===== config.mk =====
export PLATFORM = ihp-sg13g2
export DESIGN_NAME = alu_issue_seq_flat
export DESIGN_NICKNAME = d
export VERILOG_FILES = /design/src/rtl/alu_issue_seq_if.sv /design/src/rtl/alu_issue_seq.sv /design/src/flat_wrapper.sv
export SDC_FILE = /design/constraint.sdc
export NUM_CORES = 1
export LEC_CHECK = 0
export BUFFER_PORTS_ARGS = -buffer_cell sg13g2_buf_4
export CAP_MARGIN = 20
export CORE_MARGIN = 24
export CORE_UTILIZATION = 55
export DETAILED_ROUTE_END_ITERATION = 6
export GPL_ROUTABILITY_DRIVEN = 0
export GPL_TIMING_DRIVEN = 0
export PLACE_DENSITY = 0.86
export SLEW_MARGIN = 20
export SYNTH_ARGS = -nofsm -noshare
export SYNTH_HDL_FRONTEND = slang
export SYNTH_SLANG_ARGS = --single-unit

===== constraint.sdc =====
create_clock -name clk -period 2.65 [get_ports clk]
set_clock_uncertainty 0.1 [all_clocks]
set_input_delay 0.265 -clock clk [delete_from_list [all_inputs] [get_ports clk]]
set_output_delay 0.265 -clock clk [all_outputs]
set_load 0.005 [all_outputs]

===== src/rtl/alu_issue_seq_if.sv =====
// rtl/alu_issue_seq_if.sv - request, ALU-drive and result bundle for alu_issue_seq
interface alu_issue_seq_if #(
    parameter int CNT_W = 8
);
    // upstream request channel
    logic             in_valid;
    logic             in_ready;
    logic [2:0]       in_op;
    logic [3:0]       in_a;
    logic [3:0]       in_b;
    logic             in_use_acc;
    // registered drive into the combinational ALU and its answer
    logic [3:0]       alu_a;
    logic [3:0]       alu_b;
    logic [3:0]       alu_aluc;
    logic [3:0]       alu_r;
    logic             alu_zf;
    // downstream result channel
    logic             out_valid;
    logic             out_ready;
    logic [3:0]       out_r;
    logic             out_zf;
    logic             out_err;
    // status
    logic [3:0]       acc;
    logic [CNT_W-1:0] op_cnt;

    modport slave (
        input  in_valid, in_op, in_a, in_b, in_use_acc, alu_r, alu_zf, out_ready,
        output in_ready, alu_a, alu_b, alu_aluc, out_valid, out_r, out_zf, out_err,
               acc, op_cnt
    );

    modport master (
        output in_valid, in_op, in_a, in_b, in_use_acc, alu_r, alu_zf, out_ready,
        input  in_ready, alu_a, alu_b, alu_aluc, out_valid, out_r, out_zf, out_err,
               acc, op_cnt
    );
endinterface


===== src/rtl/alu_issue_seq.sv =====
// rtl/alu_issue_seq.sv - issue/capture sequencer in front of the 4-bit ALU
module alu_issue_seq #(
    parameter int CNT_W = 8
) (
    input  logic           clk,
    input  logic           rst,
    alu_issue_seq_if.slave bus
);
    typedef enum logic [1:0] {
        IDLE = 2'd0,
        EXEC = 2'd1,
        HOLD = 2'd2
    } state_t;

    state_t           r_state;
    state_t           w_state_nxt;
    logic             w_in_ready;
    logic             w_accept;
    logic             w_out_fire;
    logic [3:0]       w_aluc;
    logic             w_err;

    logic [3:0]       r_alu_a;
    logic [3:0]       r_alu_b;
    logic [3:0]       r_alu_aluc;
    logic             r_err;
    logic             r_out_valid;
    logic [3:0]       r_out_r;
    logic             r_out_zf;
    logic             r_out_err;
    logic [3:0]       r_acc;
    logic [CNT_W-1:0] r_op_cnt;

    assign w_accept   = bus.in_valid && w_in_ready;
    assign w_out_fire = r_out_valid && bus.out_ready;

    // Translate the compact opcode into the ALU control; op 7 issues a harmless ADD and flags err
    always_comb begin
        w_aluc = 4'b0010;
        w_err  = 1'b0;
        case (bus.in_op)
            3'd0:    w_aluc = 4'b0010;
            3'd1:    w_aluc = 4'b0110;
            3'd2:    w_aluc = 4'b0000;
            3'd3:    w_aluc = 4'b0001;
            3'd4:    w_aluc = 4'b1101;
            3'd5:    w_aluc = 4'b1100;
            3'd6:    w_aluc = 4'b0111;
            default: w_err  = 1'b1;
        endcase
    end

    // State register
    always_ff @(posedge clk) begin
        if (rst) begin
            r_state <= IDLE;
        end else begin
            r_state <= w_state_nxt;
        end
    end

    // Next state and request-side ready; HOLD can hand over to a new request on the draining edge
    always_comb begin
        w_state_nxt = r_state;
        w_in_ready  = 1'b0;
        case (r_state)
            IDLE: begin
                w_in_ready = 1'b1;
                if (bus.in_valid) w_state_nxt = EXEC;
            end
            EXEC: begin
                w_state_nxt = HOLD;
            end
            HOLD: begin
                w_in_ready = bus.out_ready;
                if (bus.out_ready) w_state_nxt = bus.in_valid ? EXEC : IDLE;
            end
            default: begin
                w_state_nxt = IDLE;
            end
        endcase
    end

    // Operand/control registers, result capture, accumulator and completion counter
    always_ff @(posedge clk) begin
        if (rst) begin
            r_alu_a     <= 4'd0;
            r_alu_b     <= 4'd0;
            r_alu_aluc  <= 4'b0010;
            r_err       <= 1'b0;
            r_out_valid <= 1'b0;
            r_out_r     <= 4'd0;
            r_out_zf    <= 1'b0;
            r_out_err   <= 1'b0;
            r_acc       <= 4'd0;
            r_op_cnt    <= '0;
        end else begin
            if (w_accept) begin
                r_alu_a    <= bus.in_use_acc ? r_acc : bus.in_a;
                r_alu_b    <= bus.in_b;
                r_alu_aluc <= w_aluc;
                r_err      <= w_err;
            end
            if (r_state == EXEC) begin
                r_out_valid <= 1'b1;
                r_out_r     <= r_err ? 4'd0 : bus.alu_r;
                r_out_zf    <= r_err ? 1'b0 : bus.alu_zf;
                r_out_err   <= r_err;
                if (!r_err) r_acc <= bus.alu_r;
            end else if (w_out_fire) begin
                r_out_valid <= 1'b0;
                r_op_cnt    <= r_op_cnt + 1'b1;
            end
        end
    end

    assign bus.in_ready  = w_in_ready;
    assign bus.alu_a     = r_alu_a;
    assign bus.alu_b     = r_alu_b;
    assign bus.alu_aluc  = r_alu_aluc;
    assign bus.out_valid = r_out_valid;
    assign bus.out_r     = r_out_r;
    assign bus.out_zf    = r_out_zf;
    assign bus.out_err   = r_out_err;
    assign bus.acc       = r_acc;
    assign bus.op_cnt    = r_op_cnt;
endmodule


===== src/flat_wrapper.sv =====
// flat-port wrapper written by rule: the top's interface ports become plain ports
module alu_issue_seq_flat 
#(
    parameter int CNT_W = 8
)
  (clk, rst, bus_in_valid, bus_in_op, bus_in_a, bus_in_b, bus_in_use_acc, bus_alu_r, bus_alu_zf, bus_out_ready, bus_in_ready, bus_alu_a, bus_alu_b, bus_alu_aluc, bus_out_valid, bus_out_r, bus_out_zf, bus_out_err, bus_acc, bus_op_cnt);
  alu_issue_seq_if #(.CNT_W(CNT_W)) bus_i ();
  input  logic clk;
  input  logic rst;
  input wire logic [$bits(bus_i.in_valid)-1:0] bus_in_valid;
  input wire logic [$bits(bus_i.in_op)-1:0] bus_in_op;
  input wire logic [$bits(bus_i.in_a)-1:0] bus_in_a;
  input wire logic [$bits(bus_i.in_b)-1:0] bus_in_b;
  input wire logic [$bits(bus_i.in_use_acc)-1:0] bus_in_use_acc;
  input wire logic [$bits(bus_i.alu_r)-1:0] bus_alu_r;
  input wire logic [$bits(bus_i.alu_zf)-1:0] bus_alu_zf;
  input wire logic [$bits(bus_i.out_ready)-1:0] bus_out_ready;
  output wire logic [$bits(bus_i.in_ready)-1:0] bus_in_ready;
  output wire logic [$bits(bus_i.alu_a)-1:0] bus_alu_a;
  output wire logic [$bits(bus_i.alu_b)-1:0] bus_alu_b;
  output wire logic [$bits(bus_i.alu_aluc)-1:0] bus_alu_aluc;
  output wire logic [$bits(bus_i.out_valid)-1:0] bus_out_valid;
  output wire logic [$bits(bus_i.out_r)-1:0] bus_out_r;
  output wire logic [$bits(bus_i.out_zf)-1:0] bus_out_zf;
  output wire logic [$bits(bus_i.out_err)-1:0] bus_out_err;
  output wire logic [$bits(bus_i.acc)-1:0] bus_acc;
  output wire logic [$bits(bus_i.op_cnt)-1:0] bus_op_cnt;
  assign bus_i.in_valid = bus_in_valid;
  assign bus_i.in_op = bus_in_op;
  assign bus_i.in_a = bus_in_a;
  assign bus_i.in_b = bus_in_b;
  assign bus_i.in_use_acc = bus_in_use_acc;
  assign bus_i.alu_r = bus_alu_r;
  assign bus_i.alu_zf = bus_alu_zf;
  assign bus_i.out_ready = bus_out_ready;
  assign bus_in_ready = bus_i.in_ready;
  assign bus_alu_a = bus_i.alu_a;
  assign bus_alu_b = bus_i.alu_b;
  assign bus_alu_aluc = bus_i.alu_aluc;
  assign bus_out_valid = bus_i.out_valid;
  assign bus_out_r = bus_i.out_r;
  assign bus_out_zf = bus_i.out_zf;
  assign bus_out_err = bus_i.out_err;
  assign bus_acc = bus_i.acc;
  assign bus_op_cnt = bus_i.op_cnt;
  alu_issue_seq #(.CNT_W(CNT_W)) u_core (.clk(clk), .rst(rst), .bus(bus_i));
endmodule

==> qor.yml, run 1 <==
status: "finished, final reports clean"
vias: 1392
syn2layout_area_growth_pct: 41.65
ff_latch_area_sq_um: 1666
synth_cells: 163
ctsHoldBuffers: 0
grt_start_max_net_pins: 9
num_tap_cells: 0
powerDensity_nw_per_um2: 267.3
fin_nets: 286
worstPathRequired_ns: 2.65
path_class: "reg2reg"
drc_errors: 0
synth_top_area_share_pct: 58.10
wl_per_cell_um: 23.29
place_area_sq_um: 3897
drive_gt1_share_pct: 24.16
cts_sinks: 34
fmax_ghz: 0.8079
yosysSeqAreaShare_pct: 58.10
fp.dieW_um: 120.2
relSlewSlack_pct: 90.64
antenna_found_initial: 0
crit_fanout: 8
fin_crit_sh_pct: 46.71
n_antenna_cell: 0
min_path_type: "in2reg"
instances_no_fill: 269
wirelength_um: 6265
numCtsBuffers: 9
multi_input_area_sq_um: 1083
root_buffer: "buf_4"
dr.pass1.iters: 4
leakagePower_uw: 0.07982
insertion_delay_ns: 0.22
htreeDepth: 3
r2r-start: "u_core.r_state[1]"
cp.arrival_ns: 1.23
dp_cells: 254
yosysTopAreaCell: "dfrbpq_1"
period_minus_slack_ns: 1.238
viasPerCell: 5.175
rows: 18
synth.distinct_cells: 25
fin_util_pct: 82.89
clock_path_buffers: 2
fp.dieH_um: 120.2
ys_warn_count: 1
synth_area_leaders: "dfrbpq_1, nand2_1, nor2_1"
grt_pass1_vias: 1466
core-area_sq_um: 4899
cp-start-kind: "flop"
final_area_sq_um: 4061
track_usage_pct: 6.441
worstSetupStartpoint: "u_core.r_state[1]"
grt_overflow: 0
dieArea_sq_um: 14450
avgSynthCellArea_sq_um: 17.59
ant_nets: 0
io_buffers: 51
rsz0062_at_grt: "no"
worst_slew_pin_slew_ns: 0.2348
drv_slew: 0
synth_flop_cell: "dfrbpq_1"
grt_first_pass_wirelength_um: 9842
hold_violations: 0
cap_violations: 0
drv_fanout: 0
synth_seq_cells: 34
clkTransAtPathRegs_ns: 0.04
setup_viol: 0
irDropWorstVdd_mv: 2.015
cts_setup_buffers: 0
critPathCaptureType: "flop"
drtIter0Drc: 90
tns_ns: 0
start_util_pct: 58.52
cts_tree: "done"
worstHoldStart: "bus_in_b[0]"
fillers: 202
post-place-ws_ns: 1.357
ioPinCount: 53
synth.cell_area_sq_um: 2867
cts_resized: 0
dp_hpwl_um: 5280
worst_slack_ns: 1.412
==> layout by cell type, fill, tap and decap left out, types with 2 or more instances in the layout <==
master    instances
buf_4            60
dfrbpq_1         34
tiehi            34
nand2_1          29
nor2_1           24
a21oi_1          19
buf_1            11
inv_1             9
nor3_1            7
xnor2_1           6
nand2b_1          5
mux2_1            5
nand3_1           3
o21ai_1           3
nand4_1           3
nor4_1            3
buf_8             2
buf_2             2
nand3b_1          2
xor2_1            2
==> per-layer routing <==
metal	vias to the layer above	part of all wire (%)	wire length [um]	global-route usage [%]
Metal1	746	-	-	-
Metal2	616	53	3333	16.38
Metal3	30	44	2758	10.09
Metal4	0	2.8	173	0
Metal5	-	0	0	0
==> logic make-up (layout without fill, tap and decap cells) <==
logic type | Yosys count | in the layout | share of synthesized area [%]
AOI/OAI and AO/OA | 22 | 22 | 6.962
xor gates and xnor gates | 8 | 8 | 4.051
buffers and inverters | 11 | 84 | 3.861
DFF | 34 | 34 | 58.10
muxes | 5 | 5 | 3.165
other | 1 | 34 | 0.2532
and+or+nand+nor | 82 | 82 | 23.61
==> worst paths after layout <==
check	endpoint	slack, ns	cells after the start
max	u_core.bus.op_cnt[3]	1.41	6
min	u_core.bus.alu_b[0]	0.12	3
max reg2reg	u_core.bus.op_cnt[3]	1.41	6
min reg2reg	u_core.bus.alu_aluc[3]	0.20	2
==> worst max-delay path, stage by stage (launching register included) <==
cell and delay, ns:
dfrbpq_1 0.22, nand2b_1 0.11, buf_8 0.08, buf_1 0.17
nand3_1 0.19, or3_1 0.17, a21oi_1 0.08
==> through the flow <==
stage	total power [uW]	hold WS, ns
after floorplan	780.9	0.1808
after global placement	833.8	0.1872
after detailed placement	840.8	0.1926
after CTS	1094	0.1082
after global routing	1133	0.09800
final	1086	0.1175
==> flip-flops by register name, indices dropped and copies added, names as in the netlist <==
signal	count
u_core.r_err	1
u_core.bus.op_cnt	8
u_core.bus.acc	4
u_core.bus.alu_b	4
u_core.bus.out_valid	1
u_core.bus.out_err	1
u_core.r_state	2
u_core.bus.alu_aluc	4
u_core.bus.alu_a	4
u_core.bus.out_zf	1
u_core.bus.out_r	4
==> cell usage after synthesis, types with 2 or more instances <==
master     n
nor3_1     7
nand2_1   29
nand3b_1   2
a21oi_1   19
buf_1      4
xor2_1     2
nand3_1    3
dfrbpq_1  34
nand2b_1   5
xnor2_1    6
o21ai_1    3
mux2_1     5
buf_2      2
buf_8      2
nor4_1     3
nand4_1    3
inv_1      3
nor2_1    24
==> cell type report <==
type                    instances  share of cell area (%)
multi-input cells             117                   26.68
clock inverters                 6                  0.8043
clock buffers                   9                   3.217
plain buffers                   8                   2.324
tie cells                      34                   6.077
inverters                       3                  0.4021
flip-flops and latches         34                   41.02
repair buffers                 58                   19.48
==> power breakdown <==
part / internal, uW / total [uW] / switching (uW)
clock network: 131 / 252 / 121
registers: 719 / 729 / 9.37
logic: 57.4 / 104 / 47.1
total: 908 / 1090 / 178
Note: power is estimated with default switching activity, not from simulation.
==> run 2, diff against run 1 <==
--- a/config.mk
+++ b/config.mk
@@ -7,12 +7,13 @@
 export LEC_CHECK = 0
 export BUFFER_PORTS_ARGS = -buffer_cell sg13g2_buf_4
 export CAP_MARGIN = 20
+export CORE_ASPECT_RATIO = 1.4
 export CORE_MARGIN = 24
-export CORE_UTILIZATION = 55
+export CORE_UTILIZATION = 51
 export DETAILED_ROUTE_END_ITERATION = 6
 export GPL_ROUTABILITY_DRIVEN = 0
 export GPL_TIMING_DRIVEN = 0
-export PLACE_DENSITY = 0.86
+export PLACE_DENSITY = 0.8
 export SLEW_MARGIN = 20
 export SYNTH_ARGS = -nofsm -noshare
 export SYNTH_HDL_FRONTEND = slang
==> constraint.sdc (replaced) <==
create_clock -name clk -period 1.2 [get_ports clk]
set_clock_uncertainty 0.1 [all_clocks]
set_input_delay 0.12 -clock clk [delete_from_list [all_inputs] [get_ports clk]]
set_output_delay 0.12 -clock clk [all_outputs]
set_load 0.005 [all_outputs]
==> run 2 against run 1 <==
  * Cell count rose by 3.7%
  * Sequential share of layout area down 1.7 points
  * Maximum frequency is 7.6% higher
  * Final area rose by 4.2%
  * Total power grew 120%
  * Highest routed layer unchanged
  * Largest power group unchanged
  * First-iteration DRC count rose by 13%
==> qor.yml, run 2 (synthesis gave the netlist of run 1 again) <==
drv_fanout: 0  # unchanged
cts_tree: "done"
dp_cells: 254  # unchanged
crit_slowest_cell: "dfrbpq_1"
min_path_type: "in2reg"
syn2layout_area_growth_pct: 47.59
holdWs_ns: 0.009767  # -0.1078 ns
clock_power_share_pct: 23.3  # about the same
start_util_pct: 54.41  # -4.1 points
crit_path_frequent_cell: "buf_2"
post-place-ws_ns: -0.01786  # -1.375 ns
io_buffers: 51  # unchanged
status: "finished, final reports clean"
critPathCaptureType: "flop"
fmax_ghz: 0.8695  # +7.6%
whs_path_depth: 3  # unchanged
fin_crit_sh_pct: 95.84  # +49 points
ff_latch_area_sq_um: 1666  # unchanged
setup_viol: 0  # unchanged
vias: 1430  # +2.7%
fp.dieH_um: 136.7  # +14%
n_antenna_cell: 0  # unchanged
drv_slew: 0  # unchanged
insertion_delay_ns: 0.22  # about the same
rows: 22  # +4
rr_endpoint: "u_core.bus.op_cnt[1]"
crit_fanout: 8  # unchanged
worstHoldStart: "bus_alu_r[2]"
grt_pass1_vias: 1463  # -0.20%
htreeDepth: 3  # unchanged
ant_nets: 0  # unchanged
period_minus_slack_ns: 1.150  # -0.08770 ns
relSlewSlack_pct: 89.55  # -1.1 points
dp_hpwl_um: 5186  # -1.8%
fillers: 214  # +5.9%
core-area_sq_um: 5269  # +7.6%
reg2reg_depth: 7  # +1
hold_violations: 0  # unchanged
power_uw: 2429  # +120%
cp_num_buf_inv: 3  # +1
wirelength_um: 6680  # +6.6%
fin_nets: 296  # +3.5%
drtIter0Drc: 102  # +13%
slowest_delay_ns: 0.22  # about the same
swShare_pct: 16.80  # +0.42 points
rsz0062_at_grt: "no"
fp.dieW_um: 111.4  # -7.3%
worst_slack_ns: 0.04994  # -1.362 ns
power_frac_comb_pct: 10.5  # +0.9 points
track_usage_pct: 6.376  # -0.065 points
multi_input_area_sq_um: 1094  # +1.0%
ioPinCount: 53  # unchanged
cp_cell_sequence: "nand2b_1, buf_8, buf_2, nand3_1, buf_2, xor2_1, nor2_1"
path_delay_family: "buffers and inverters"
grt_first_pass_wirelength_um: 10170  # +3.4%
drc_errors: 0  # unchanged
path_class: "reg2reg"
grt_start_max_net_pins: 9  # unchanged
powerDensity_nw_per_um2: 574.1  # +110%
power.switching_uw: 408.0  # +130%
r2r-start: "u_core.r_state[1]"
cap_violations: 0  # unchanged
num_tap_cells: 0  # unchanged
cp.arrival_ns: 1.15  # -0.08 ns
mostFrequentLayoutCell: "buf_4"
leakagePower_uw: 0.09610  # +20%
instances_no_fill: 279  # +3.7%
root_buffer: "buf_4"
antenna_found_initial: 0  # unchanged
rrSetupSlack_ns: 0.05  # -1.36 ns
tns_ns: 0  # unchanged
worstPathRequired_ns: 1.20  # -1.45 ns
cp-start-kind: "flop"
drive_gt1_share_pct: 24.73  # +0.57 points
p_int_uw: 2021  # +120%
numCtsBuffers: 9  # unchanged
p_seq_share_pct: 66.3  # -0.8 points
clock_path_buffers: 2  # unchanged
dr.pass1.iters: 4  # unchanged
worst_slew_pin_slew_ns: 0.2620  # +0.02724 ns
grt_overflow: 0  # unchanged
largest_reg_flops: 8  # unchanged
clkTransAtPathRegs_ns: 0.04  # about the same
hold_path_end: "u_core.bus.acc[2]"
mostFrequentLayoutCells: "buf_4, dfrbpq_1, tiehi"
viasPerCell: 5.125  # -0.95%
dieArea_sq_um: 15220  # +5.4%
wl_per_cell_um: 23.94  # +2.8%
cts_sinks: 34  # unchanged
irDropWorstVdd_mv: 7.451  # +270%
## run 2: changes by cell type in the layout (fill, tap and decap cells not counted)
cell and change:
nor4_1 -1, buf_2 +3, buf_1 -2, dlygate4sd3_1 +9, nor4_2 +1
## run 2: final cells by class
type / count / area share [%]
Inverter: 3 / 0.3859
Buffer: 8 / 2.230
Clock buffer: 9 / 3.087
Timing Repair Buffer: 68 / 22.47
Tie cell: 34 / 5.832
Multi-Input combinational cell: 117 / 25.86
Sequential cell: 34 / 39.37
Clock inverter: 6 / 0.7719
## run 2: metal layers
layer	vias to the layer above	wire [um]	global-route usage, %
Metal1	770	-	-
Metal2	636	4103	18.38
Metal3	24	2469	8.517
Metal4	0	106	0
Metal5	-	0	0
## run 2: repair_timing
item                       CTS  global route
setup buffers                1             0
setup endpoints to repair    1            18
resized for setup            0             3
hold endpoints to repair    11             1
hold buffers                 8             1
pin swaps                    1             1
## run 2: how the worst max path moves through the flow
stage / startpoint / end / slack, ns / cells after the start
after detailed placement: u_core.r_state[1] / u_core.bus.op_cnt[3] / -0.02 / 6
after CTS: u_core.r_state[1] / u_core.bus.op_cnt[1] / 0.01 / 7
after global placement: u_core.bus.op_cnt[2] / u_core.bus.op_cnt[7] / 0.13 / 4
after floorplan: u_core.bus.op_cnt[1] / u_core.bus.op_cnt[6] / 0.24 / 4
final: u_core.r_state[1] / u_core.bus.op_cnt[1] / 0.05 / 7
after global routing: u_core.r_state[1] / u_core.bus.op_cnt[3] / 0.002 / 7
## run 2: stage by stage
step	instance area, sq um	util [%]
floorplan	3106	-
global placement	3847	73.00
detailed placement	3897	73.97
CTS	4200	79.72
global route	4231	80.30
finish	4231	80.30
## run 2: power by group through the flow
| stage | Sequential [uW] | Clock [uW] | Combinational [uW] |
|---|---|---|---|
| after CTS | 1610 | 581 | 249 |
| final | 1610 | 565 | 254 |
| after detailed placement | 1630 | 0 | 231 |
| after global routing | 1610 | 637 | 279 |
| after floorplan | 1620 | 0 | 102 |
| after global placement | 1620 | 0 | 217 |
## run 2: worst reg2reg max path, stage by stage, from the launching register on
cell and delay, ns:
dfrbpq_1 0.22, nand2b_1 0.10, buf_8 0.08, buf_2 0.12, nand3_1 0.14, buf_2 0.12
xor2_1 0.10, nor2_1 0.06
==> run 3, diff against run 2 <==
--- a/config.mk
+++ b/config.mk
@@ -9,11 +9,12 @@
 export CAP_MARGIN = 20
 export CORE_ASPECT_RATIO = 1.4
 export CORE_MARGIN = 24
-export CORE_UTILIZATION = 51
+export CORE_UTILIZATION = 53
+export CTS_BUF_LIST = sg13g2_buf_8
 export DETAILED_ROUTE_END_ITERATION = 6
 export GPL_ROUTABILITY_DRIVEN = 0
 export GPL_TIMING_DRIVEN = 0
-export PLACE_DENSITY = 0.8
+export PLACE_DENSITY = 0.83
 export SLEW_MARGIN = 20
 export SYNTH_ARGS = -nofsm -noshare
 export SYNTH_HDL_FRONTEND = slang
==> run 3 against run 2 <==
  * Flip-flop and latch count is the same
  * Wire length shrank 8.8%
  * Global-route usage shrank 0.41 points
  * Via count is 6.0% lower
  * First-iteration DRC count is 40% lower
  * Critical endpoint is now u_core.bus.op_cnt[3]
  * Critical path type unchanged
  * Cell count shrank 3.2%
  * Setup slack improved by 0.041 ns
  * Maximum frequency up 3.7%
  * Register-to-register slack improved by 0.04 ns
  * Core utilization rose by 0.60 points
  * Sequential share of layout area increased by 0.62 points
  * Critical path depth decreased by 1
==> qor.yml, run 3 (synthesis gave the netlist of run 1 again) <==
status: "finished, final reports clean"
n_antenna_cell: 0  # unchanged
grt_start_max_net_pins: 9  # unchanged
powerDensity_nw_per_um2: 654.7  # +14%
core-area_sq_um: 5149  # -2.3%
grt_first_pass_wirelength_um: 9460  # -7.0%
dieArea_sq_um: 14870  # -2.3%
syn2layout_area_growth_pct: 45.32
ioPinCount: 53  # unchanged
htreeDepth: 3  # unchanged
dp_hpwl_um: 4970  # -4.2%
insertion_delay_ns: 0.17  # -0.05 ns
rsz0062_at_grt: "no"
worst_slew_pin_slew_ns: 0.1933  # -0.06874 ns
drtIter0Drc: 61  # -40%
cts_tree: "done"
start_util_pct: 55.67  # +1.3 points
num_tap_cells: 0  # unchanged
fp.dieW_um: 110.2  # -1.1%
period_minus_slack_ns: 1.110  # -0.04054 ns
fmax_ghz: 0.9013  # +3.7%
wl_metal2_um: 3589  # -13%
track_usage_pct: 5.963  # -0.41 points
min_path_type: "in2reg"
irDropWorstVdd_mv: 9.276  # +24%
relSlewSlack_pct: 92.29  # +2.7 points
crit_fanout: 8  # unchanged
drv_fanout: 0  # unchanged
root_buffer: "buf_8"
clkTransAtPathRegs_ns: 0.03  # about the same
cts_sinks: 34  # unchanged
critPathCaptureType: "flop"
dr.pass1.iters: 4  # unchanged
mostFrequentLayoutCells: "buf_4, dfrbpq_1, tiehi"
drc_errors: 0  # unchanged
setup_viol: 0  # unchanged
fin_util_pct: 80.90  # +0.60 points
metal4_length_um: 88  # -17%
path_class: "reg2reg"
wl_per_cell_um: 22.56  # -5.8%
grt_pass1_vias: 1415  # -3.3%
rows: 22  # unchanged
fp.dieH_um: 135.0  # -1.2%
grt_overflow: 0  # unchanged
fin_nets: 287  # -3.0%
worstPathRequired_ns: 1.14  # -0.06 ns
tns_ns: 0  # unchanged
io_buffers: 51  # unchanged
clock_path_buffers: 2  # unchanged
leakagePower_uw: 0.09149  # -4.8%
antenna_found_initial: 0  # unchanged
fin_crit_sh_pct: 92.46  # -3.4 points
cap_violations: 0  # unchanged
cp-start-kind: "flop"
vias: 1344  # -6.0%
metal3_wirelength_um: 2412  # -2.3%
hold_violations: 0  # unchanged
mostFrequentLayoutCell: "buf_4"
cp.arrival_ns: 1.05  # -0.10 ns
drv_slew: 0  # unchanged
drive_gt1_share_pct: 25.19  # +0.45 points
numCtsBuffers: 9  # unchanged
largest_reg_flops: 8  # unchanged
viasPerCell: 4.978  # -2.9%
wirelength_um: 6090  # -8.8%
ant_nets: 0  # unchanged
[run 3: cell type report]
cell class                 instances  area, sq um
buffer                             8        94.35
clock buffer                       9        212.3
clock inverter                     6        32.66
fill                             220        983.4
inverter                           3        16.33
multi-input combinational        117         1083
sequential                        34         1666
tie                               34        246.8
timing repair buffer              59        814.7
[run 3: worst paths after layout]
kind / start / endpoint / slack (ns) / cells past startpoint
worst max-delay path: u_core.r_state[1] / u_core.bus.op_cnt[3] / 0.09 / 6
worst min-delay path: bus_in_b[1] / u_core.bus.alu_b[1] / 0.02 / 3
worst max register to register: u_core.r_state[1] / u_core.bus.op_cnt[3] / 0.09 / 6
worst min register to register: u_core.bus.alu_b[1] / u_core.bus.alu_b[1] / 0.20 / 2
[run 3: stage by stage]
stage	hold WS, ns	power (uW)	setup slack [ns]	instances	instance area, sq um
floorplan	0.1258	1724	0.2421	196	3106
finish	0.02083	2727	0.09048	270	4166
detailed placement	0.1914	1857	-0.002796	254	3897
global route	0.01022	2829	0.02441	270	4166
CTS	0.01044	2748	0.03128	269	4144
global placement	0.1854	1844	0.08071	247	3847
[run 3: where the power goes]
part	switching [uW]	internal (uW)
Clock	318	564
Combinational	103	129
Sequential	19.9	1590
Total	441	2290
[run 3: repair_timing]
action / CTS / global route
pin swaps: 1 / 2
hold buffers: 0 / 0
gates cloned: 0 / 0
gates resized for setup: 1 / 2
hold endpoints to repair: 0 / 0
endpoints found under the setup margin: 1 / 10
setup buffers: 0 / 1
[run 3: layer usage]
layer | vias to the layer above | share of wire, % | GRT usage, %
Metal2 | 574 | 59 | 15.96
Metal4 | 0 | 1.4 | 0
Metal1 | 744 | - | -
Metal3 | 26 | 40 | 8.848
Metal5 | - | 0 | 0
[run 3: worst max-delay path, stage by stage (launching register included)]
cell and delay [ns]:
dfrbpq_1 0.20, nand2b_1 0.10, buf_8 0.08, buf_4 0.10
nand3_1 0.15, or3_1 0.17, a21oi_1 0.07
